`src/rtl/ascon_perm_engine.sv`:
```
// -----------------------------------------------------------------------------
// ascon_perm_engine
//
// Iterative Ascon-p permutation engine. A request carries a 320-bit state and
// a round count; the engine applies the last n = min(in_rounds, 12) rounds of
// Ascon-p (round indices 12-n .. 11), UROL rounds per clock, and presents the
// result until the consumer takes it.
//
// Parameters
//   UROL        rounds applied per clock (1 or 2)
//   MAX_ROUNDS  round ceiling (12); larger in_rounds values are clamped
//
// Ports
//   clk        clock, all state updates on the rising edge
//   rst        asynchronous active-high reset
//   in_valid   request present on in_state / in_rounds
//   in_ready   engine idle and accepting a request
//   in_rounds  requested number of rounds (0..15)
//   in_state   input state, x0 in [319:256] down to x4 in [63:0]
//   out_valid  out_state holds a finished result
//   out_ready  consumer takes the result this cycle
//   out_state  result, same word layout as in_state
//   busy       engine is running or holding a result
// -----------------------------------------------------------------------------
module ascon_perm_engine #(
    parameter int UROL       = 1,
    parameter int MAX_ROUNDS = 12
) (
    input  logic         clk,
    input  logic         rst,
    input  logic         in_valid,
    output logic         in_ready,
    input  logic [3:0]   in_rounds,
    input  logic [319:0] in_state,
    output logic         out_valid,
    input  logic         out_ready,
    output logic [319:0] out_state,
    output logic         busy
);

    typedef enum logic [1:0] {
        IDLE = 2'd0,
        RUN  = 2'd1,
        DONE = 2'd2
    } fsm_t;

    localparam logic [3:0] LAST_IDX = 4'(MAX_ROUNDS);
    localparam bit         UNROLL2  = (UROL == 32'sd2);

    // Rotate a 64-bit lane right by amt positions.
    function automatic logic [63:0] ror64(input logic [63:0] x, input logic [5:0] amt);
        logic [127:0] dbl;
        dbl = {x, x} >> amt;
        return dbl[63:0];
    endfunction

    // One full Ascon round with round index idx.
    function automatic logic [319:0] ascon_round(input logic [319:0] s, input logic [3:0] idx);
        logic [63:0] x0, x1, x2, x3, x4;
        logic [63:0] t0, t1, t2, t3, t4;
        x0 = s[319:256];
        x1 = s[255:192];
        x2 = s[191:128];
        x3 = s[127:64];
        x4 = s[63:0];
        // round constant: upper nibble counts down while lower counts up
        x2 = x2 ^ {56'd0, 4'hF - idx, idx};
        x0 = x0 ^ x4;
        x4 = x4 ^ x3;
        x2 = x2 ^ x1;
        // chi-like layer, every operand taken from the pre-update lanes
        t0 = x0 ^ (~x1 & x2);
        t1 = x1 ^ (~x2 & x3);
        t2 = x2 ^ (~x3 & x4);
        t3 = x3 ^ (~x4 & x0);
        t4 = x4 ^ (~x0 & x1);
        t1 = t1 ^ t0;
        t0 = t0 ^ t4;
        t3 = t3 ^ t2;
        t2 = ~t2;
        x0 = t0 ^ ror64(t0, 6'd19) ^ ror64(t0, 6'd28);
        x1 = t1 ^ ror64(t1, 6'd61) ^ ror64(t1, 6'd39);
        x2 = t2 ^ ror64(t2, 6'd1)  ^ ror64(t2, 6'd6);
        x3 = t3 ^ ror64(t3, 6'd10) ^ ror64(t3, 6'd17);
        x4 = t4 ^ ror64(t4, 6'd7)  ^ ror64(t4, 6'd41);
        return {x0, x1, x2, x3, x4};
    endfunction

    fsm_t         fsm_r;
    logic [3:0]   round_idx_r;
    logic [319:0] state_r;
    logic         in_ready_r;
    logic         out_valid_r;
    logic         busy_r;

    logic [319:0] round1_s;
    logic [319:0] round2_s;
    logic [319:0] next_state_s;
    logic [3:0]   next_idx_s;
    logic [3:0]   rounds_clamped_s;

    // Round datapath: one or two rounds per cycle; the second is bypassed
    // when only one round remains so odd counts finish exactly on index 12.
    always_comb begin
        round1_s = ascon_round(state_r, round_idx_r);
        round2_s = ascon_round(round1_s, round_idx_r + 4'd1);
        if (UNROLL2 && (round_idx_r <= (LAST_IDX - 4'd2))) begin
            next_state_s = round2_s;
            next_idx_s   = round_idx_r + 4'd2;
        end else begin
            next_state_s = round1_s;
            next_idx_s   = round_idx_r + 4'd1;
        end
    end

    // Clamp the requested round count to the permutation's round ceiling.
    always_comb begin
        if (in_rounds > LAST_IDX) begin
            rounds_clamped_s = LAST_IDX;
        end else begin
            rounds_clamped_s = in_rounds;
        end
    end

    // Control FSM with state register, round index and registered outputs.
    always_ff @(posedge clk or posedge rst) begin
        if (rst) begin
            fsm_r       <= IDLE;
            round_idx_r <= 4'd0;
            state_r     <= 320'd0;
            in_ready_r  <= 1'b1;
            out_valid_r <= 1'b0;
            busy_r      <= 1'b0;
        end else begin
            case (fsm_r)
                IDLE: begin
                    if (in_valid) begin
                        state_r     <= in_state;
                        round_idx_r <= LAST_IDX - rounds_clamped_s;
                        in_ready_r  <= 1'b0;
                        busy_r      <= 1'b1;
                        if (rounds_clamped_s == 4'd0) begin
                            fsm_r       <= DONE;
                            out_valid_r <= 1'b1;
                        end else begin
                            fsm_r       <= RUN;
                            out_valid_r <= 1'b0;
                        end
                    end
                end
                RUN: begin
                    state_r     <= next_state_s;
                    round_idx_r <= next_idx_s;
                    if (next_idx_s == LAST_IDX) begin
                        fsm_r       <= DONE;
                        out_valid_r <= 1'b1;
                    end
                end
                DONE: begin
                    if (out_ready) begin
                        fsm_r       <= IDLE;
                        in_ready_r  <= 1'b1;
                        out_valid_r <= 1'b0;
                        busy_r      <= 1'b0;
                    end
                end
                default: begin
                    fsm_r       <= IDLE;
                    round_idx_r <= 4'd0;
                    in_ready_r  <= 1'b1;
                    out_valid_r <= 1'b0;
                    busy_r      <= 1'b0;
                end
            endcase
        end
    end

    assign in_ready  = in_ready_r;
    assign out_valid = out_valid_r;
    assign busy      = busy_r;
    assign out_state = state_r;

endmodule

```
`config.mk`:
```
export PLATFORM = ihp-sg13g2
export DESIGN_NAME = ascon_perm_engine
export DESIGN_NICKNAME = d
export VERILOG_FILES = /design/src/rtl/ascon_perm_engine.sv
export SDC_FILE = /design/constraint.sdc
export NUM_CORES = 2
export LEC_CHECK = 0
export BUFFER_PORTS_ARGS = -buffer_cell sg13g2_buf_2
export CAP_MARGIN = 25
export CELL_PAD_IN_SITES_DETAIL_PLACEMENT = 2
export CELL_PAD_IN_SITES_GLOBAL_PLACEMENT = 2
export CORE_MARGIN = 18
export CORE_UTILIZATION = 30
export CTS_BUF_LIST = sg13g2_buf_4 sg13g2_buf_8
export CTS_CLUSTER_DIAMETER = 50
export DETAILED_ROUTE_END_ITERATION = 16
export HOLD_SLACK_MARGIN = 0.06
export PLACE_DENSITY = 0.85
export SYNTH_ARGS = -nofsm -noshare
export SYNTH_HDL_FRONTEND = slang
export SYNTH_SLANG_ARGS = --single-unit
```
`constraint.sdc`:
```
create_clock -name clk -period 6.65 [get_ports clk]
set_clock_uncertainty 0.05 [all_clocks]
set_input_delay 1.33 -clock clk [delete_from_list [all_inputs] [get_ports clk]]
set_output_delay 1.33 -clock clk [all_outputs]
set_load 0.01 [all_outputs]
```
==> summary.md <==
| Metric | Value |
|---|---|
| Routed WL | `239000 um` |
| Die height | `around 450 um` |
| Commonest non-fill, non-tap cell in the layout | `xnor2_1` |
| Slew @ Worst Pin | `0.678 ns` |
| Synthesized area | `0.0518 mm^2` |
| Tapcells | `0` |
| Die Area | `between 0.2 and 0.25 mm^2` |
| Xor/xnor share of the synthesized area | `32.8%` |
| Startpoint Class | `input pin` |
| Die width | `between 400 and 500 um` |
| WP buf/inv | `6` |
| CTS tree | `done` |
| Largest area contributor in the netlist | `dfrbpq_1` |
| CTS H-tree depth | `4` |
| Critical path class | `input pin to flip-flop` |
| CP max stage delay | `around 0.48 ns` |
| Netlist cell types | `25` |
| Multiplexer share of the synthesized area | `0.0350%` |
| Critical-path cell list | `buf_2, inv_1, nor2_1, nor2_1, nor2_1, buf_1, buf_1, buf_1, buf_1, o21ai_1, a21oi_1` |
| Syn avg cell area | `14.2 um^2` |
| Root Driver | `buf_8` |
| Min-delay src | `busy` |
| Metal3 wire len | `107000 um` |
| Total gr overflow | `0` |
| Crit path top cell by count | `buf_1` |
| Final Hold Fails | `0` |
| Initial Util | `30.3%` |
| Slowest-stage cell, CP | `nor2_1` |
| Post-CTS setup repair buffer count | `0` |
| Worst setup EP type | `flip-flop` |
| Initial antenna violation count | `1` |
| Post-synthesis sequential area ratio | `31.0%` |
| Largest delay share family, worst path | `buffers and inverters` |
| First DRT Iteration DRCs | `3347` |
| Critical Path Source | `in_valid` |
| I/O Pins | `about 650` |
| Core Footprint | `approximately 0.17 mm^2` |
| TritonCTS Buffers | `81` |
| Max-Cap Viols | `0` |
| # setup viols final | `0` |
| Vias | `just over 30000` |
| CTS max path bufs | `3` |
| Avg WL per Cell | `around 56 um` |
| Clock sink count | `~330` |
| Vias per std cell | `7.15` |
| Pins over their fanout limit | `1` |
| CP Data Arrival Time | `3.50 ns` |
| Slew Viols, Final | `0` |
| Yosys warning count | `1` |
| Final min period | `~3.3 ns` |
| P&R area growth vs syn | `13.0%` |
| Synthesized flop and latch total | `roughly 330` |
| Most frequent cells in the layout | `xnor2_1 (929), buf_2 (651), o21ai_1 (515), dfrbpq_1 (328), buf_1 (304)` |
| Failing checks | `max-fanout violations` |
| Relative slew slack | `between 70% and 80%` |
| DRC viols | `0` |
| Largest net degree at the start of global routing | `17` |
| Crit Path Max Fanout | `8` |
| Net count, final | `4561` |
| Simple-Gate Fraction of Synth Area | `10.4%` |
| Hold Path Class | `flip-flop to flip-flop` |
| RSZ-0062 raised after global routing | `false` |
| Synthesized netlist cell count | `3660` |
| R2R Path Start | `fsm_r[0]` |
| DR WL Metal4 | `20800 um` |
| Post-Route Setup TNS | `0 ns` |
| CTS resizes | `0` |
| Syn_nets | `roughly 4000` |
| GRT Total Usage | `14.6%` |
| Worst-path clk slew | `~0.03 ns` |
| Post-synthesis compound-gate area fraction | `17.8%` |
| Top post-synthesis cells by area | `dfrbpq_1 (31%), xnor2_1 (26%), o21ai_1 (9.0%)` |
| Worst EP required | `6.86 ns` |
| Vias in the first global route | `between 20000 and 30000` |
| Period utilization | `49.6%` |
| Wl on Metal2 | `about 110000 um` |
| First-pass GRT wire length | `312000 um` |
| FP Rows | `109` |
| Largest family of logic cells by synthesized area | `XOR/XNOR gates` |
| Hold Buf Count CTS | `0` |
| Pre-antenna DRT Iters | `7` |
| RePlAce Congestion | `about 0.63` |
| PortBufs | `650` |
| Max frequency | `303 MHz` |
| Status | `finished with violations` |
| ANT nets after route | `0` |
| Fraction of layout cells with a size suffix above 1 | `18.0%` |
| Area share of the largest cell type after synthesis | `31.0%` |
| DP HPWL | `207000 um` |
| Antenna fix cells | `0` |
| Clock latency on the worst-skew pair | `about 0.40 ns` |
-- stage by stage --
stage          area, um^2  hold WS [ns]  util, %  std cells  setup slack (ns)
5_1_grt             58600         0.286     34.2       4273              3.41
4_1_cts             58600         0.263     34.2       4273              3.51
3_5_place_dp        56200         0.255     32.8       4150              3.09
6_report            58600         0.256     34.2       4273              3.35
3_3_place_gp        56200         0.247     32.8       4150              3.23
2_1_floorplan       51900         0.257        -       3660              2.27
-- sequential cells by signal, summed over array words and instances, names as in the netlist --
register     cells
in_ready         1
round_idx_r      4
busy             1
fsm_r            1
out_valid        1
out_state      320
-- tightest hold or removal path: cells and delay by family, from the launching register on --
family | cells | cell delay (ns)
AOI/OAI and AO/OA | 1 | 0.05
DFF | 1 | 0.17
buffers and inverters | 1 | 0.05
-- final cells by class --
type / instances / area, um^2
clock buffers: 92 / 2170
repair buffers: 955 / 8110
flip-flops and latches: 328 / 16100
multi-input cells: 2807 / 31700
inverters: 60 / 328
fillers: 12000 / 112000
clock inverters: 31 / 249
-- cells by family after synthesis --
kind of cell              after synthesis
and+or+nand+nor                       661
xor gates and xnor gates             1171
AOI/OAI and AO/OA                     974
DFF                                   328
buffers and inverters                 525
muxes                                   1
-- synth_stat cells, drive strengths merged --
library cell    n
nor3          119
buf           464
and2           62
or2             2
or4             1
a21oi         251
inv            60
o21ai         515
nor2          199
a22oi         208
nand3           1
nand2         135
mux2            1
nand3b          1
dlygate4sd2     1
xnor2         929
xor2          242
dfrbpq        328
nor2b          66
nand2b         75
-- layer usage --
metal   track usage (%)  part of all wire, %  vias to the layer above
Metal5            0.194                 0.80                        -
Metal4             2.34                  8.7                      104
Metal3             23.7                   45                     1721
Metal2             33.3                   46                    15300
Metal1                -                    -                    13400
-- final timing paths --
check	endpoint	slack (ns)	cells after the start
worst max register to register	out_state[76]	3.80	11
max in group asynchronous	out_state[57]	3.93	7
worst max-delay path	out_state[159]	3.35	11
worst min register to register	busy	0.26	2
worst min-delay path	busy	0.26	2
min in group asynchronous	out_state[73]	1.17	2
Power is left out: the tool's default activity adds up to more than one toggle a clock period on the data nets, which glitch-free logic cannot reach.
